This design was run with a modified .lib file in place of the original IHP SG13G2 PDK's. Gate delays, capacitances and power were changed (see the excerpt below), so these are not the results of the original IHP SG13G2. The PDK's .lef, .gds and wire RC files are unchanged.

**src/rtl/uart_pkg.sv**
```systemverilog
// Shared types and ASCII helpers for the hex print engine.
package uart_pkg;

  typedef enum logic [1:0] {
    ST_IDLE  = 2'd0,
    ST_START = 2'd1,
    ST_BUSY  = 2'd2
  } state_e;

  localparam logic [7:0] CHAR_0    = 8'h30;
  localparam logic [7:0] CHAR_X    = 8'h78;
  localparam logic [7:0] CHAR_CR   = 8'h0D;
  localparam logic [7:0] CHAR_LF   = 8'h0A;
  localparam logic [7:0] CHAR_A_UP = 8'h41;
  localparam logic [7:0] CHAR_A_LO = 8'h61;

  function automatic logic [7:0] hex_ascii(input logic [3:0] nibble, input logic uppercase);
    logic [7:0] n8;
    n8 = {4'h0, nibble};
    if (nibble < 4'd10) return CHAR_0 + n8;
    return (uppercase ? CHAR_A_UP : CHAR_A_LO) + n8 - 8'd10;
  endfunction

endpackage

```
**src/rtl/uart_hex_digit.sv**
```systemverilog
// Combinational nibble to ASCII hex character.
module uart_hex_digit
  import uart_pkg::*;
#(
  parameter bit UPPERCASE = 1'b1
) (
  input  logic [3:0] nibble_i,
  output logic [7:0] ascii_o
);

  assign ascii_o = hex_ascii(nibble_i, UPPERCASE);

endmodule

```
**src/rtl/uart_hex_print.sv**
```systemverilog
// Prints a value as ASCII hex over a uart_tx byte interface; forwards echo bytes when idle.
//
// state    | meaning
// ST_IDLE  | req_ready high, waiting for a print request or an echo byte
// ST_START | uart_tx_start held with stable data until busy is seen high
// ST_BUSY  | waiting for the transmitter to drop busy
module uart_hex_print
  import uart_pkg::*;
#(
  parameter int VALUE_WIDTH    = 32,
  parameter int UPPERCASE      = 1,
  parameter int PREFIX_0X      = 0,
  parameter int SUPPRESS_ZEROS = 0,
  parameter int APPEND_CRLF    = 1
) (
  input  logic                   clk,
  input  logic                   rst_n,
  input  logic                   req_valid,
  input  logic [VALUE_WIDTH-1:0] req_value,
  output logic                   req_ready,
  input  logic                   echo_valid,
  input  logic [7:0]             echo_data,
  output logic                   echo_ready,
  output logic                   done,
  output logic                   uart_tx_start,
  output logic [7:0]             uart_tx_data,
  input  logic                   uart_tx_busy
);

  localparam int NDIG  = (VALUE_WIDTH + 3) / 4;
  localparam int PADW  = NDIG * 4;
  localparam int LEN_W = $clog2(NDIG + 4 + 1);

  localparam logic [LEN_W-1:0] NDIG_L = LEN_W'(NDIG);
  localparam logic [LEN_W-1:0] PRE_L  = LEN_W'((PREFIX_0X != 0) ? 2 : 0);
  localparam logic [LEN_W-1:0] CRLF_L = LEN_W'((APPEND_CRLF != 0) ? 2 : 0);
  localparam logic [LEN_W-1:0] ONE_L  = LEN_W'(1);

  state_e           state_q;
  logic [PADW-1:0]  value_q;
  logic [LEN_W-1:0] skip_q, pos_q, len_q;
  logic             start_q, echo_ready_q, done_q;
  logic [7:0]       data_q;

  logic [PADW-1:0]  req_pad, sel_value;
  logic [LEN_W-1:0] skip_d, len_d, sel_skip, sel_pos, emit_n, digit_off, digit_idx;
  logic [3:0]       nibble;
  logic [7:0]       digit_ascii, byte_d;
  logic             found;

  assign req_pad = PADW'(req_value);

  // Leading-zero count at accept time; the last digit is never skipped.
  always_comb begin
    skip_d = '0;
    found  = 1'b0;
    if (SUPPRESS_ZEROS != 0) begin
      for (int k = NDIG - 1; k >= 1; k--) begin
        if (!found && (req_pad[4*k +: 4] == 4'h0)) skip_d = skip_d + ONE_L;
        else found = 1'b1;
      end
    end
  end

  assign len_d = PRE_L + (NDIG_L - skip_d) + CRLF_L;

  // In IDLE the first byte comes straight from the request; otherwise the next latched byte.
  assign sel_value = (state_q == ST_IDLE) ? req_pad : value_q;
  assign sel_skip  = (state_q == ST_IDLE) ? skip_d : skip_q;
  assign sel_pos   = (state_q == ST_IDLE) ? '0 : (pos_q + ONE_L);

  assign emit_n    = NDIG_L - sel_skip;
  assign digit_off = sel_pos - PRE_L + sel_skip;
  assign digit_idx = NDIG_L - ONE_L - digit_off;
  assign nibble    = 4'(sel_value >> {digit_idx, 2'b00});

  uart_hex_digit #(
    .UPPERCASE(UPPERCASE != 0)
  ) u_digit (
    .nibble_i(nibble),
    .ascii_o (digit_ascii)
  );

  always_comb begin
    byte_d = CHAR_LF;
    if ((PREFIX_0X != 0) && (sel_pos < LEN_W'(2))) byte_d = (sel_pos == '0) ? CHAR_0 : CHAR_X;
    else if (sel_pos < (PRE_L + emit_n))           byte_d = digit_ascii;
    else if (sel_pos == (PRE_L + emit_n))          byte_d = CHAR_CR;
  end

  always_ff @(posedge clk) begin
    if (!rst_n) begin
      state_q      <= ST_IDLE;
      start_q      <= 1'b0;
      data_q       <= 8'h00;
      echo_ready_q <= 1'b0;
      done_q       <= 1'b0;
      value_q      <= '0;
      skip_q       <= '0;
      pos_q        <= '0;
      len_q        <= '0;
    end else begin
      echo_ready_q <= 1'b0;
      done_q       <= 1'b0;
      case (state_q)
        ST_IDLE: begin
          if (req_valid) begin
            value_q <= req_pad;
            skip_q  <= skip_d;
            len_q   <= len_d;
            pos_q   <= '0;
            data_q  <= byte_d;
            start_q <= 1'b1;
            state_q <= ST_START;
          end else if (echo_valid) begin
            len_q        <= ONE_L;
            pos_q        <= '0;
            data_q       <= echo_data;
            echo_ready_q <= 1'b1;
            start_q      <= 1'b1;
            state_q      <= ST_START;
          end
        end
        ST_START: begin
          if (uart_tx_busy) begin
            start_q <= 1'b0;
            state_q <= ST_BUSY;
          end
        end
        ST_BUSY: begin
          if (!uart_tx_busy) begin
            if ((pos_q + ONE_L) < len_q) begin
              pos_q   <= pos_q + ONE_L;
              data_q  <= byte_d;
              start_q <= 1'b1;
              state_q <= ST_START;
            end else begin
              done_q  <= 1'b1;
              state_q <= ST_IDLE;
            end
          end
        end
        default: state_q <= ST_IDLE;
      endcase
    end
  end

  assign req_ready     = rst_n && (state_q == ST_IDLE);
  assign echo_ready    = echo_ready_q;
  assign done          = done_q;
  assign uart_tx_start = start_q;
  assign uart_tx_data  = data_q;

endmodule

```
**config.mk**
```make
export PLATFORM = ihp-sg13g2
export DESIGN_NAME = uart_hex_print
export DESIGN_NICKNAME = d
export VERILOG_FILES = /design/src/rtl/uart_pkg.sv /design/src/rtl/uart_hex_digit.sv /design/src/rtl/uart_hex_print.sv
export SDC_FILE = /design/constraint.sdc
export NUM_CORES = 1
export LEC_CHECK = 0
export ABC_CLOCK_PERIOD_IN_PS = 2000
export BUFFER_PORTS_ARGS = -buffer_cell sg13g2_buf_2
export CORE_ASPECT_RATIO = 1.2
export CORE_MARGIN = 20
export CORE_UTILIZATION = 50
export CTS_CLUSTER_DIAMETER = 30
export DETAILED_ROUTE_END_ITERATION = 12
export LIB_FILES = /design/modified/sg13g2_stdcell_typ_1p20V_25C.lib
export PLACE_DENSITY_LB_ADDON = 0.25
export SYNTH_ARGS = -nofsm -noshare
export SYNTH_HDL_FRONTEND = slang
export SYNTH_SLANG_ARGS = --single-unit
```
**constraint.sdc**
```tcl
create_clock -name clk -period 2 [get_ports clk]
set_input_delay 0.1 -clock clk [delete_from_list [all_inputs] [get_ports clk]]
set_output_delay 0.1 -clock clk [all_outputs]
set_load 0.02 [all_outputs]
```
**ihp-sg13g2_excerpts/config.mk**
```make
# Excerpt of ihp-sg13g2/config.mk
# The design's config.mk overrides what is set with ?=.
export DONT_USE_CELLS += \
sg13g2_lgcp_1 \
sg13g2_sighold \
sg13g2_slgcp_1 \
sg13g2_dfrbp_2
export IO_PLACER_V ?= Metal2
export IO_PLACER_H ?= Metal3
export CORE_MARGIN ?= 17.5
export PLACE_DENSITY ?= 0.65
export MIN_ROUTING_LAYER    ?= Metal2
export MAX_ROUTING_LAYER    ?= Metal5
```
**ihp-sg13g2_excerpts/tech.lef**
```lef
# Excerpt of ihp-sg13g2/lef/sg13g2_tech.lef
LAYER Metal2
  TYPE ROUTING ;
  DIRECTION VERTICAL ;
  PITCH 0.48 ;
  WIDTH 0.20 ;
END Metal2
LAYER Metal3
  TYPE ROUTING ;
  DIRECTION HORIZONTAL ;
  PITCH 0.42 ;
  WIDTH 0.20 ;
END Metal3
LAYER Metal4
  TYPE ROUTING ;
  DIRECTION VERTICAL ;
  PITCH 0.48 ;
  WIDTH 0.20 ;
END Metal4
LAYER Metal5
  TYPE ROUTING ;
  DIRECTION HORIZONTAL ;
  PITCH 0.42 ;
  WIDTH 0.20 ;
END Metal5
# Excerpt of ihp-sg13g2/lef/sg13g2_stdcell.lef
SITE CoreSite
  CLASS CORE ;
  SIZE 0.48 BY 3.78 ;
END CoreSite
```
**ihp-sg13g2_excerpts/setRC.tcl**
```tcl
# Excerpt of ihp-sg13g2/setRC.tcl
# kohm/um and pF/um, for estimates until the routed wires are extracted.
set_layer_rc -layer Metal2 -resistance 2.53519E-03 -capacitance 1.69121E-04
set_layer_rc -layer Metal3 -resistance 1.54329E-03 -capacitance 1.82832E-04
set_layer_rc -layer Metal4 -resistance 6.31424E-04 -capacitance 1.66454E-04
set_layer_rc -layer Metal5 -resistance 6.84051E-04 -capacitance 8.57431E-05
set_wire_rc -signal -resistance 2.07259E-03 -capacitance 1.73072E-04
set_wire_rc -clock -resistance 2.48603E-03 -capacitance 1.44812E-04
```
**ihp-sg13g2_excerpts/modified/cells.lib**
```liberty
/* modified .lib: these are not the original PDK's values */
/* An excerpt, not the whole library; the values are the modified ones that the flow read. Cells:
   for some kinds of gate, the type with the most total area after synthesis. Some cells of the
   worst setup path after layout are included. Delay tables are given for some arcs of that path,
   cut to the rows and columns near its slews and loads. Of an arc's conditions, only those that set
   its delay on the path are kept. The other tables are samples, cut to their first index points.
   Everything else is left out. */
/* /design/modified/sg13g2_stdcell_typ_1p20V_25C.lib (modified) */
library (sg13g2_stdcell_typ_1p20V_25C) {
  delay_model : table_lookup;
  capacitive_load_unit (1,pf);
  leakage_power_unit : "1pW";
  time_unit : "1ns";
  voltage_unit : "1V";
  input_threshold_pct_fall : 50;
  input_threshold_pct_rise : 50;
  nom_voltage : 1.2;
  output_threshold_pct_fall : 50;
  output_threshold_pct_rise : 50;
  slew_lower_threshold_pct_fall : 20;
  slew_lower_threshold_pct_rise : 20;
  slew_upper_threshold_pct_fall : 80;
  slew_upper_threshold_pct_rise : 80;
  power_lut_template (POWER_7x7ds1) {
    variable_1 : input_transition_time;
    variable_2 : total_output_net_capacitance;
  }
  lu_table_template (TIMING_DELAY_7x7ds1) {
    variable_1 : input_net_transition;
    variable_2 : total_output_net_capacitance;
  }
  power_lut_template (passive_POWER_7x1ds1) {
    variable_1 : input_transition_time;
  }
  cell (sg13g2_a21oi_1) {
    area : 9.072;
    cell_leakage_power : 130.504;
    pin (Y) {
      direction : "output";
      function : "!((A1*A2)+B1)";
      timing () {
        related_pin : "A1";
        timing_sense : negative_unate;
        timing_type : combinational;
        cell_rise (TIMING_DELAY_7x7ds1) {
          index_1 ("0.0966, 0.174");
          index_2 ("0.001, 0.0234, 0.039");
          values ( \
            "0.0900833, 0.261841, 0.374008", \
            "0.107553, 0.29568, 0.409274" \
          );
        }
      }
      internal_power () {
        related_pin : "B1";
        rise_power (POWER_7x7ds1) {
          index_1 ("0.0186, 0.0966");
          index_2 ("0.001, 0.0234");
          values ( \
            "0.00127877, 0.00153391", \
            "0.00124488, 0.00139201" \
          );
        }
      }
    }
    pin (A1) {
      direction : "input";
      capacitance : 0.00289336;
    }
    pin (A2) {
      direction : "input";
      capacitance : 0.00292751;
    }
    pin (B1) {
      direction : "input";
      capacitance : 0.00276316;
    }
  }
  cell (sg13g2_a22oi_1) {
    area : 10.8486;
    pin (Y) {
      direction : "output";
      function : "!((A1*A2)+(B1*B2))";
      timing () {
        related_pin : "B2";
        timing_sense : negative_unate;
        timing_type : combinational;
        when : "(A1 * !A2)";
        cell_fall (TIMING_DELAY_7x7ds1) {
          index_1 ("0.0186, 0.0966, 0.174");
          index_2 ("0.001, 0.0234");
          values ( \
            "0.0429073, 0.15935", \
            "0.0742144, 0.21132", \
            "0.0919817, 0.256093" \
          );
        }
      }
    }
    pin (A1) {
      direction : "input";
      capacitance : 0.00297947;
    }
    pin (A2) {
      direction : "input";
      capacitance : 0.00297186;
    }
    pin (B1) {
      direction : "input";
      capacitance : 0.00291636;
    }
    pin (B2) {
      direction : "input";
      capacitance : 0.00289477;
    }
  }
  cell (sg13g2_and2_1) {
    area : 9.072;
    cell_leakage_power : 194.03;
    pin (X) {
      direction : "output";
      function : "(A*B)";
      timing () {
        related_pin : "A";
        timing_sense : positive_unate;
        timing_type : combinational;
        cell_rise (TIMING_DELAY_7x7ds1) {
          index_1 ("0.0186, 0.0966");
          index_2 ("0.001, 0.0234");
          values ( \
            "0.0848608, 0.172905", \
            "0.126064, 0.215354" \
          );
        }
      }
    }
    pin (A) {
      direction : "input";
      capacitance : 0.00241543;
    }
    pin (B) {
      direction : "input";
      capacitance : 0.00240931;
    }
  }
  cell (sg13g2_buf_1) {
    area : 7.2576;
    cell_leakage_power : 113.627;
    pin (X) {
      direction : "output";
      function : "A";
    }
    pin (A) {
      direction : "input";
      capacitance : 0.00208232;
    }
  }
  cell (sg13g2_buf_8) {
    area : 23.5872;
    pin (X) {
      direction : "output";
      function : "A";
      timing () {
        related_pin : "A";
        timing_sense : positive_unate;
        timing_type : combinational;
        cell_fall (TIMING_DELAY_7x7ds1) {
          index_1 ("0.0186, 0.0966");
          index_2 ("0.001, 0.1872");
          values ( \
            "0.078801, 0.16073", \
            "0.125247, 0.208689" \
          );
        }
      }
    }
    pin (A) {
      direction : "input";
      capacitance : 0.00788052;
    }
  }
  cell (sg13g2_dfrbpq_1) {
    area : 48.9888;
    cell_leakage_power : 704.512;
    pin (Q) {
      direction : "output";
      function : "IQ";
    }
    pin (CLK) {
      direction : "input";
      capacitance : 0.0034621;
      internal_power () {
        rise_power (passive_POWER_7x1ds1) {
          index_1 ("0.0186, 0.0966");
          values ( \
            "0.00872697, 0.0084218" \
          );
        }
      }
    }
    pin (D) {
      direction : "input";
      capacitance : 0.00177452;
    }
    pin (RESET_B) {
      direction : "input";
      capacitance : 0.00635832;
    }
    ff (IQ,IQN) {
      clear : "RESET_B'";
      clocked_on : "CLK";
      next_state : "D";
    }
  }
  cell (sg13g2_dfrbpq_2) {
    area : 50.8032;
    pin (Q) {
      direction : "output";
      function : "IQ";
      timing () {
        related_pin : "CLK";
        timing_sense : non_unate;
        timing_type : rising_edge;
        cell_fall (TIMING_DELAY_7x7ds1) {
          index_1 ("0.0186, 0.0966, 0.174");
          index_2 ("0.001, 0.0468");
          values ( \
            "0.188479, 0.258961", \
            "0.230941, 0.301342", \
            "0.259547, 0.329942" \
          );
        }
      }
    }
    pin (CLK) {
      direction : "input";
      capacitance : 0.00347382;
    }
    pin (D) {
      direction : "input";
      capacitance : 0.0017791;
    }
    pin (RESET_B) {
      direction : "input";
      capacitance : 0.0064134;
    }
    ff (IQ,IQN) {
      clear : "RESET_B'";
      clocked_on : "CLK";
      next_state : "D";
    }
  }
  cell (sg13g2_inv_1) {
    area : 5.4432;
    cell_leakage_power : 114.036;
    pin (Y) {
      direction : "output";
      function : "!(A)";
      timing () {
        related_pin : "A";
        timing_sense : negative_unate;
        timing_type : combinational;
        cell_rise (TIMING_DELAY_7x7ds1) {
          index_1 ("0.0186, 0.0966, 0.174");
          index_2 ("0.001, 0.0234, 0.039");
          values ( \
            "0.0316696, 0.130741, 0.197331", \
            "0.0613434, 0.196164, 0.265407", \
            "0.0761673, 0.247986, 0.325305" \
          );
        }
      }
    }
    pin (A) {
      direction : "input";
      capacitance : 0.0031542;
    }
  }
  cell (sg13g2_mux2_1) {
    area : 18.144;
    cell_leakage_power : 428.63;
    pin (X) {
      direction : "output";
      function : "(!S*A0)+(S*A1)";
      timing () {
        related_pin : "A0";
        timing_sense : positive_unate;
        timing_type : combinational;
        cell_rise (TIMING_DELAY_7x7ds1) {
          index_1 ("0.0186, 0.0966");
          index_2 ("0.001, 0.0234");
          values ( \
            "0.0948702, 0.179673", \
            "0.137516, 0.222718" \
          );
        }
      }
    }
    pin (A0) {
      direction : "input";
      capacitance : 0.00322544;
    }
    pin (A1) {
      direction : "input";
      capacitance : 0.00334615;
    }
    pin (S) {
      direction : "input";
      capacitance : 0.00585836;
    }
  }
  cell (sg13g2_nand2b_2) {
    area : 14.5152;
    pin (Y) {
      direction : "output";
      function : "!(!A_N*B)";
      timing () {
        related_pin : "A_N";
        timing_sense : positive_unate;
        timing_type : combinational;
        cell_fall (TIMING_DELAY_7x7ds1) {
          index_1 ("0.0186, 0.0966");
          index_2 ("0.001, 0.0468");
          values ( \
            "0.152427, 0.340702", \
            "0.22152, 0.410202" \
          );
        }
      }
    }
    pin (A_N) {
      direction : "input";
      capacitance : 0.00219968;
    }
    pin (B) {
      direction : "input";
      capacitance : 0.00561566;
    }
  }
  cell (sg13g2_nand3_1) {
    area : 9.072;
    cell_leakage_power : 118.571;
    pin (Y) {
      direction : "output";
      function : "!(A*B*C)";
      internal_power () {
        related_pin : "C";
        rise_power (POWER_7x7ds1) {
          index_1 ("0.0186, 0.0966");
          index_2 ("0.001, 0.0234");
          values ( \
            "0.00153672, 0.00154451", \
            "0.001398, 0.0014748" \
          );
        }
      }
    }
    pin (A) {
      direction : "input";
      capacitance : 0.00287977;
    }
    pin (B) {
      direction : "input";
      capacitance : 0.00300949;
    }
    pin (C) {
      direction : "input";
      capacitance : 0.00297917;
    }
  }
  cell (sg13g2_nor2_1) {
    area : 7.2576;
    cell_leakage_power : 155.067;
    pin (Y) {
      direction : "output";
      function : "!(A+B)";
      timing () {
        related_pin : "A";
        timing_sense : negative_unate;
        timing_type : combinational;
        cell_rise (TIMING_DELAY_7x7ds1) {
          index_1 ("0.0186, 0.0966");
          index_2 ("0.001, 0.0234, 0.039");
          values ( \
            "0.0771841, 0.318167, 0.483361", \
            "0.120724, 0.375434, 0.541183" \
          );
        }
      }
    }
    pin (A) {
      direction : "input";
      capacitance : 0.00377044;
    }
    pin (B) {
      direction : "input";
      capacitance : 0.00361963;
    }
  }
  cell (sg13g2_o21ai_1) {
    area : 9.072;
    cell_leakage_power : 196.292;
    pin (Y) {
      direction : "output";
      function : "!((A1+A2)*B1)";
      timing () {
        related_pin : "A2";
        timing_sense : negative_unate;
        timing_type : combinational;
        cell_rise (TIMING_DELAY_7x7ds1) {
          index_1 ("0.0186, 0.0966");
          index_2 ("0.001, 0.0234");
          values ( \
            "0.0748593, 0.276946", \
            "0.112509, 0.32255" \
          );
        }
      }
    }
    pin (A1) {
      direction : "input";
      capacitance : 0.003911;
    }
    pin (A2) {
      direction : "input";
      capacitance : 0.0038751;
    }
    pin (B1) {
      direction : "input";
      capacitance : 0.00372317;
    }
  }
  cell (sg13g2_or2_1) {
    area : 9.072;
    cell_leakage_power : 140.172;
    pin (X) {
      direction : "output";
      function : "(A+B)";
      timing () {
        related_pin : "A";
        timing_sense : positive_unate;
        timing_type : combinational;
        cell_rise (TIMING_DELAY_7x7ds1) {
          index_1 ("0.0186, 0.0966");
          index_2 ("0.001, 0.0234");
          values ( \
            "0.0907504, 0.196969", \
            "0.150584, 0.257645" \
          );
        }
      }
    }
    pin (A) {
      direction : "input";
      capacitance : 0.00244406;
    }
    pin (B) {
      direction : "input";
      capacitance : 0.00227415;
    }
  }
  cell (sg13g2_tiehi) {
    area : 7.2576;
    cell_leakage_power : 65.6147;
    pin (L_HI) {
      direction : "output";
      function : "1";
    }
  }
  cell (sg13g2_xnor2_1) {
    area : 14.5152;
    cell_leakage_power : 192.819;
    pin (Y) {
      direction : "output";
      function : "!(A^B)";
      timing () {
        related_pin : "A";
        timing_sense : non_unate;
        timing_type : combinational;
        cell_rise (TIMING_DELAY_7x7ds1) {
          index_1 ("0.0186, 0.0966");
          index_2 ("0.001, 0.0234, 0.039");
          values ( \
            "0.0582038, 0.199464, 0.295691", \
            "0.0876734, 0.233884, 0.330501" \
          );
        }
      }
    }
    pin (A) {
      direction : "input";
      capacitance : 0.00511583;
    }
    pin (B) {
      direction : "input";
      capacitance : 0.00463036;
    }
  }
}
```
The following results are with the modified .lib, not the original.
# [After elaboration in Yosys (flattened, before gate mapping)]
# Index checks and enable logic that the tools add are counted.
[word_totals] reg_bits=53 out_inout_bits=12 elab_cells=72
[classes] addsub=5 order_cmp=3 eq_ne=7 shift=1 mux=33 n_bitwise=3 n_reduce_logical=12
[ops] operator="8-bit two-way mux" n=7
[ops] operator="32-bit two-way mux" n=1
[ops] operator="32-bit by 6-bit >> shifter with 4-bit output" n=1
[ops] operator="4-bit two-way mux" n=7
[ops] operator="8-bit one-hot mux with 2 select lines" n=1
[ops] operator="1-bit two-way mux" n=9
[ops] operator="7-bit by 4-bit adder with 8-bit output (first input constant)" n=1
[ops] operator="4-bit less-than comparator (second input constant)" n=2
[ops] operator="2-bit two-way mux" n=4
[ops] operator="4-bit one-hot mux with 2 select lines" n=1
[ops] operator="8-bit by 4-bit subtractor with 8-bit output (second input constant)" n=1
[ops] operator="6-bit by 4-bit adder with 7-bit output (first input constant)" n=1
[ops] operator="2-bit inequality test (second input constant)" n=3
[ops] operator="2-bit one-hot mux with 3 select lines" n=1
[ops] operator="3-bit OR reduction" n=2
[ops] operator="5-bit AND reduction" n=1
[ops] operator="4-bit by 1-bit adder with 4-bit output (second input constant)" n=1
[ops] operator="4-bit == test (second input constant)" n=1
[ops] operator="4-bit less-than comparator" n=1
[ops] operator="2-bit AND reduction" n=2
[ops] operator="4-bit AND reduction" n=1
[ops] operator="2-bit nonzero test" n=2
[ops] operator="3-bit by 4-bit subtractor with 4-bit output (first input constant)" n=1
[ops] operator="3-bit two-way mux" n=1
[ops] operator="other kinds (9)" n=11

# [Longest topological paths before layout]
[logic_depth] ltp_word=11 ltp_mapped=11 depth_no_buf=8

# [Hierarchy]
# A second synthesis with hierarchy kept.
[unflattened] cells_unflattened=326 hier_area_um2=5044.1
[by_module_without_submodules] module="uart_hex_print" instances=1 cells_each=312 area_per_inst_um2=4915.3
[by_module_without_submodules] module="uart_hex_digit" instances=1 cells_each=14 area_per_inst_um2=128.8

# [Worst setup path after synthesis]
# OpenSTA, ideal clock, no wires.
[synth_path] kind="register to register" from="register state_q[1]" to="register data_q[6] (netlist: uart_tx_data[6])" setup_ps=154 t_arrival_ps=1816 t_required_ps=1846 slack_ps=30 stages_incl_launch_ff=11 path_buffers=2 cell_sequence="dfrbpq_1 -> buf_16 -> or2_2 -> buf_8 -> nand3_1 -> nand2_1 -> nand3_1 -> a22oi_1 -> o21ai_1 -> o21ai_1 -> nor2b_1"
[synth_via] elab_chain_cells=11
[synth_lines] item="from (decl)" line="uart_hex_print.sv:39" rtl="state_e state_q;"
[synth_lines] item="from (signal assigned)" line="uart_hex_print.sv:93" rtl="state_q <= ST_IDLE;"
[synth_lines] item="from (signal assigned)" line="uart_hex_print.sv:114" rtl="state_q <= ST_START;"
[synth_lines] item="from (signal assigned)" line="uart_hex_print.sv:121" rtl="state_q <= ST_START;"
[synth_lines] item="2-bit zero test"
[synth_lines] item="4-bit two-way mux" line="uart_hex_print.sv:70" rtl="assign sel_pos = (state_q == ST_IDLE) ? '0 : (pos_q + ONE_L);"
[synth_lines] item="3-bit by 4-bit subtractor with 4-bit output" line="uart_hex_print.sv:74" rtl="assign digit_idx = NDIG_L - ONE_L - digit_off;"
[synth_lines] item="32-bit by 6-bit >> shifter with 4-bit output" line="uart_hex_print.sv:75" rtl="assign nibble = 4'(sel_value >> {digit_idx, 2'b00});"
[synth_lines] item="7-bit by 4-bit adder with 8-bit output, or another cell as far along" line="uart_pkg.sv:21" rtl="return (uppercase ? CHAR_A_UP : CHAR_A_LO) + n8 - 8'd10;"
[synth_lines] item="8-bit by 4-bit subtractor with 8-bit output, or another cell as far along" line="uart_pkg.sv:21"
[synth_lines] item="8-bit two-way mux" line="uart_pkg.sv:21"
[synth_lines] item="8-bit two-way mux" line="uart_hex_print.sv:87" rtl="else if (sel_pos < (PRE_L + emit_n)) byte_d = digit_ascii;"
[synth_lines] item="8-bit two-way mux" line="uart_hex_print.sv:132" rtl="if ((pos_q + ONE_L) < len_q) begin"
[synth_lines] item="8-bit two-way mux" line="uart_hex_print.sv:131" rtl="if (!uart_tx_busy) begin"
[synth_lines] item="8-bit one-hot mux with 2 select lines" line="uart_hex_print.sv:105" rtl="case (state_q)"
[synth_lines] item="to (signal assigned)" line="uart_hex_print.sv:112" rtl="data_q <= byte_d;"
[synth_lines] item="to (signal assigned)" line="uart_hex_print.sv:118" rtl="data_q <= echo_data;"
[synth_lines] item="to (signal assigned)" line="uart_hex_print.sv:134" rtl="data_q <= byte_d;"
[synth_lines] item="to (decl)" line="uart_hex_print.sv:43" rtl="logic [7:0] data_q;"
# Several ways; a longest one is shown, not always the timed one. The select of a mux whose other input is x is not followed.
# A chain may end at the register's enable or synchronous reset.

# [Worst setup path after layout]
[layout_path] from="register pos_q[1]" to="register data_q[3] (netlist: uart_tx_data[3])"
[layout_via] elab_chain_cells=11
[layout_lines] item="from (decl)" line="uart_hex_print.sv:41" rtl="logic [LEN_W-1:0] skip_q, pos_q, len_q;"
[layout_lines] item="from (signal assigned)" line="uart_hex_print.sv:133" rtl="pos_q <= pos_q + ONE_L;"
[layout_lines] item="4-bit by 1-bit adder with 4-bit output (*)" line="uart_hex_print.sv:70, uart_hex_print.sv:132"
[layout_lines] item="4-bit two-way mux" line="uart_hex_print.sv:70"
[layout_lines] item="3-bit by 4-bit subtractor with 4-bit output" line="uart_hex_print.sv:74"
[layout_lines] item="32-bit by 6-bit >> shifter with 4-bit output" line="uart_hex_print.sv:75"
[layout_lines] item="7-bit by 4-bit adder with 8-bit output, or another cell as far along" line="uart_pkg.sv:21"
[layout_lines] item="8-bit by 4-bit subtractor with 8-bit output, or another cell as far along" line="uart_pkg.sv:21"
[layout_lines] item="8-bit two-way mux" line="uart_pkg.sv:21"
[layout_lines] item="8-bit two-way mux" line="uart_hex_print.sv:87"
[layout_lines] item="8-bit two-way mux" line="uart_hex_print.sv:132"
[layout_lines] item="8-bit two-way mux" line="uart_hex_print.sv:131"
[layout_lines] item="8-bit one-hot mux with 2 select lines" line="uart_hex_print.sv:105"
# Every way passes the cells marked *; elsewhere a longest branch is shown, timed or not. The select of a mux whose other input is x is not followed.

# [Cells and area after synthesis, for the excerpt's cell types]
[synth_cells_by_type] cell="dfrbpq_1" n=51 area_um2=2498.4
[synth_cells_by_type] cell="a21oi_1" n=54 area_um2=489.9
[synth_cells_by_type] cell="nand3_1" n=39 area_um2=353.8
[synth_cells_by_type] cell="o21ai_1" n=32 area_um2=290.3
[synth_cells_by_type] cell="nor2_1" n=33 area_um2=239.5
[synth_cells_by_type] cell="buf_1" n=20 area_um2=145.2
[synth_cells_by_type] cell="mux2_1" n=6 area_um2=108.9
[synth_cells_by_type] cell="a22oi_1" n=10 area_um2=108.5
[synth_cells_by_type] cell="buf_8" n=4 area_um2=94.3
[synth_cells_by_type] cell="inv_1" n=14 area_um2=76.2
[synth_cells_by_type] cell="or2_1" n=8 area_um2=72.6
[synth_cells_by_type] cell="xnor2_1" n=2 area_um2=29.0
[synth_cells_by_type] cell="and2_1" n=2 area_um2=18.1
[synth_cells_by_type] cell="tiehi" n=1 area_um2=7.3
[synth_cells_by_type] cell="other types (17)" n=108 area_um2=1034.2
[synth_cells_by_type] cell="total" n=384 area_um2=5566.2

# [Worst setup path after layout, arc by arc]
# With extracted wires. A load is pins plus wire; the timer also models wire resistance, so a delay can differ from the table's value at that load.
[layout_path_start] kind="register to register" launch_clk_at_ns=0.3056
[layout_path_arcs] cell="dfrbpq_2" arc="CLK->Q" edges="rise->fall" wire_delay_in_ns=0.0000 input_transition_ns=0.0722 fanout=3 load_cap_pF=0.0199 cell_delay_ns=0.2466 out_arrival_ns=0.5522
[layout_path_arcs] cell="buf_8" arc="A->X" edges="fall->fall" wire_delay_in_ns=0.0002 input_transition_ns=0.0488 fanout=6 load_cap_pF=0.0337 cell_delay_ns=0.1111 out_arrival_ns=0.6636
[layout_path_arcs] cell="buf_8" arc="A->X" edges="fall->fall" wire_delay_in_ns=0.0004 input_transition_ns=0.0353 fanout=4 load_cap_pF=0.0133 cell_delay_ns=0.0942 out_arrival_ns=0.7581
[layout_path_arcs] cell="nand2b_2" arc="A_N->Y" edges="fall->fall" wire_delay_in_ns=0.0001 input_transition_ns=0.0264 fanout=2 load_cap_pF=0.0088 cell_delay_ns=0.1913 out_arrival_ns=0.9496
[layout_path_arcs] cell="buf_1" arc="A->X" edges="fall->fall" wire_delay_in_ns=0.0000 input_transition_ns=0.0736 fanout=1 load_cap_pF=0.0042 cell_delay_ns=0.1049 out_arrival_ns=1.0545
[layout_path_arcs] cell="o21ai_1" arc="A2->Y" edges="fall->rise" wire_delay_in_ns=0.0000 input_transition_ns=0.0310 fanout=1 load_cap_pF=0.0040 cell_delay_ns=0.1077 out_arrival_ns=1.1623
[layout_path_arcs] cell="a22oi_1" arc="B2->Y" edges="rise->fall" wire_delay_in_ns=0.0000 input_transition_ns=0.0975 fanout=1 load_cap_pF=0.0069 cell_delay_ns=0.1107 out_arrival_ns=1.2730
[layout_path_arcs] cell="o21ai_1" arc="A2->Y" edges="fall->rise" wire_delay_in_ns=0.0001 input_transition_ns=0.0941 fanout=2 load_cap_pF=0.0160 cell_delay_ns=0.2516 out_arrival_ns=1.5248
[layout_path_arcs] cell="buf_1" arc="A->X" edges="rise->rise" wire_delay_in_ns=0.0003 input_transition_ns=0.2458 fanout=1 load_cap_pF=0.0040 cell_delay_ns=0.1581 out_arrival_ns=1.6832
[layout_path_arcs] cell="a21o_1" arc="B1->X" edges="rise->rise" wire_delay_in_ns=0.0000 input_transition_ns=0.0436 fanout=2 load_cap_pF=0.0139 cell_delay_ns=0.1266 out_arrival_ns=1.8098
[layout_path_arcs] cell="nand3_1" arc="A->Y" edges="rise->fall" wire_delay_in_ns=0.0002 input_transition_ns=0.0868 fanout=1 load_cap_pF=0.0066 cell_delay_ns=0.1863 out_arrival_ns=1.9962
[layout_path_arcs] cell="a21oi_1" arc="A1->Y" edges="fall->rise" wire_delay_in_ns=0.0001 input_transition_ns=0.1544 fanout=1 load_cap_pF=0.0062 cell_delay_ns=0.1461 out_arrival_ns=2.1424
[layout_path_arcs] cell="a21o_1" arc="B1->X" edges="rise->rise" wire_delay_in_ns=0.0001 input_transition_ns=0.1151 fanout=1 load_cap_pF=0.0030 cell_delay_ns=0.1216 out_arrival_ns=2.2640
[layout_path_end] t_arrival_ns=2.2640 t_required_ns=2.1721 slack_ns=-0.0920

The following results are with the modified .lib, not the original.
==> out/qor.yml <==
outcome:
  status: "finished with violations"
  violations: "setup timing"
power_and_ir_drop:
  power_frac_seq: 0.606
  p_sw_w: 0.000493
  internal-power_w: 0.00145
  pwr-share-comb: 0.171
  p_clk_frac: 0.223
  power_density_nw_per_um2: 269
  switching_share: 0.253
  p_total_w: 0.00195
  power_leakage_nw: 286
  ir_drop_mv: 3.59
sta:
  hold_viol: 0
  finalCritPeriodShare: 1.05
  worst_pin_slew_ns: 0.362
  finClkSkew_ns: 0.00838
  drv_fanout: 0
  rsz0062_at_grt: "true"
  min_period_ns: 2.09
  whs_ns: 0.0375
  setup_viol: 7
  slew_headroom: 0.856
  worst_slack_ns: -0.0920
  drv_slew: 0
  fmax_mhz: 478
yosys:
  synth_top_cell_by_area: "dfrbpq_1"
  syn_avg_cell_area_um2: 14.5
  synth_cell_types: 31
  ys_warn_count: 1
  yosysTopAreaCellShare: 0.449
  synth-seq-cells: 51
  synth_area_leaders: "dfrbpq_1 45%, a21oi_1 8.8%, nand3_1 6.4%"
  netlist_instances: 384
  yosysSeqAreaShare: 0.449
  syn-cell-area_um2: 5570
global_route:
  grt_max_degree: 9
  overflow: 0
  grt_usage: 0.0782
  antenna_found_initial: 0
  grt_pass1_vias: 3107
  grt_pass1_wl_mm: 18.8
drt:
  ant_nets: 0
  post_drt_wl_per_cell_um: 21.1
  vias: 3104
  drc: 0
  routed_wl_mm: 12.0
  vias_per_cell: 5.44
  drt_iter0_drc: 138
  firstDrtPassIters: 5
hold_path:
  min_from: "echo_data[5]"
  min_path_type: "input pin to register"
floorplan:
  die_x_um: 136
  die-area_um2: 21200
  fp-row-count: 29
  nWellTaps: 0
  initial_core_util: 0.529
  io_pins: 57
  die_h_um: 156
  core_um2: 10500
worst_setup_path:
  startpoint_type: "register"
  critPathSlowestCell: "dfrbpq_2"
  startpoint: "pos_q[1]"
  critPathKind: "register to register"
  path_cells: "buf_8, buf_8, nand2b_2, buf_1, o21ai_1, a22oi_1, o21ai_1, buf_1, a21o_1, nand3_1, a21oi_1, a21o_1"
  cpPeakStageDelay_ns: 0.25
  arrival_ns: 2.26
  critPathCaptureType: "register"
  worst-path-max-fanout: 6
  rr_startpoint: "pos_q[1]"
  critPathRequiredTime_ns: 2.17
place:
  place_area_um2: 6790
  gp_congestion: 0.502
  dp_hpwl_mm: 9.71
  post-place-ws_ns: -0.235
  port_buffers: 56
  placedCellCount: 545
finish:
  drive_gt1_frac: 0.201
  area_growth_pct: 30.2
  insertedDiodeCount: 0
  postLayoutCellArea_um2: 7250
  fin_nets: 613
  final_cells: 571
clock_network:
  clockBufferDepth: 2
  cts_buffers: 9
  cts_tree: "built"
  cts_hold_buf: 0
  htreeDepth: 3
  clk_latency_ns: 0.31
  clk_pin_slew_ns: 0.07
  root_buffer: "buf_4"
  cts.sinks: 51
flow_run:
  maxCapViolCount: 0
## per-stage QoR
stage	TNS [ns]	utilization
after CTS	-0.236	0.679
after detailed placement	-1.18	0.646
final	-0.385	0.689
after global routing	-2.28	0.689
after global placement	-0.815	0.646
after floorplan	0	-
## repair_timing
action | in CTS | in global routing
resized for setup | 21 | 13
setup buffers | 5 | 7
endpoints found under the setup margin | 10 | 23
pin swaps | 17 | 19
## logic make-up (layout without fill, tap and decap cells)
kind of cell / after synthesis / after routing / synth area share
other cells: 1 / 51 / 0.00130
flops: 51 / 51 / 0.449
mux: 6 / 6 / 0.0196
simple gates: 169 / 169 / 0.256
compound gates: 108 / 108 / 0.189
buf+inv: 46 / 183 / 0.0773
xor+xnor: 3 / 3 / 0.00782
## layer usage
layer | wire, um | vias to the layer above | track usage
Metal1 | - | 1682 | -
Metal2 | 6720 | 1368 | 0.203
Metal3 | 4840 | 54 | 0.116
Metal5 | 0 | - | 0
Metal4 | 476 | 0 | 0.00329
## worst paths after layout
| check | to | depth (start not counted) | slack [ns] |
|---|---|---|---|
| hold reg to reg | uart_tx_data[3] | 1 | 0.38 |
| setup / recovery | uart_tx_data[3] | 12 | -0.09 |
| setup reg to reg | uart_tx_data[3] | 12 | -0.09 |
| hold / removal | uart_tx_data[5] | 3 | 0.04 |
## power groups by stage
stage | registers (W) | logic [W] | clock network (W)
after floorplan | 0.00121 | 0.000183 | 0
after CTS | 0.00118 | 0.000319 | 0.000449
after detailed placement | 0.00120 | 0.000313 | 0
after global routing | 0.00118 | 0.000371 | 0.000488
final | 0.00118 | 0.000332 | 0.000435
after global placement | 0.00120 | 0.000307 | 0
## synth_stat cells
| cell | instances |
|---|---|
| or3_1 | 4 |
| nor4_1 | 2 |
| mux2_1 | 6 |
| nand2b_1 | 16 |
| or2_2 | 1 |
| a22oi_1 | 10 |
| and2_1 | 2 |
| nor2b_1 | 7 |
| nand3b_1 | 3 |
| dfrbpq_1 | 51 |
| nand2_1 | 48 |
| nand4_1 | 1 |
| inv_1 | 14 |
| a21oi_2 | 1 |
| xnor2_1 | 2 |
| nor3_1 | 4 |
| a221oi_1 | 6 |
| a21o_1 | 5 |
| buf_16 | 1 |
| buf_8 | 4 |
| buf_4 | 1 |
| nand3_1 | 39 |
| buf_2 | 6 |
| o21ai_1 | 32 |
| or2_1 | 8 |
| and4_1 | 1 |
| nor2_1 | 33 |
| buf_1 | 20 |
| xor2_1 | 1 |
| tiehi | 1 |
| a21oi_1 | 54 |
## placed cells by master, fill, tap and decap left out, types with 2 or more instances in the layout
master / netlist / routed
inv_1: 14 / 14
buf_4: 1 / 17
a22oi_1: 10 / 10
nand2_2: 0 / 3
or2_1: 8 / 7
or2_2: 1 / 2
nand3b_1: 3 / 3
dfrbpq_1: 51 / 46
a21o_1: 5 / 5
buf_2: 6 / 73
xnor2_1: 2 / 2
dfrbpq_2: 0 / 5
nor3_1: 4 / 3
nand2_1: 48 / 45
buf_1: 20 / 71
nand2b_1: 16 / 15
mux2_1: 6 / 6
tiehi: 1 / 51
nor2b_1: 7 / 7
nor2_1: 33 / 32
or3_1: 4 / 4
buf_8: 4 / 8
a21oi_2: 1 / 3
a21oi_1: 54 / 52
nand3_1: 39 / 39
and2_1: 2 / 2
o21ai_1: 32 / 32
a221oi_1: 6 / 6
## area by class of cell
type / instances / area, um^2
clock buffers: 14 / 203
fillers: 532 / 3270
inverters: 14 / 76.2
tie cells: 51 / 370
multi-input cells: 286 / 2680
flip-flops and latches: 51 / 2510
repair buffers: 155 / 1410
## flip-flops by register name, indices dropped and copies added (netlist names)
name,flops
pos_q,4
echo_ready,1
uart_tx_start,1
state_q,2
len_q,2
done,1
value_q,32
uart_tx_data,8
## critical path, delay by kind of cell (launching register included)
kind	cells	cell delay, ns
AOI/OAI and AO/OA	6	0.87
DFF	1	0.25
buffers and inverters	4	0.46
and+or+nand+nor	2	0.38
(Power assumes the default switching activity.)
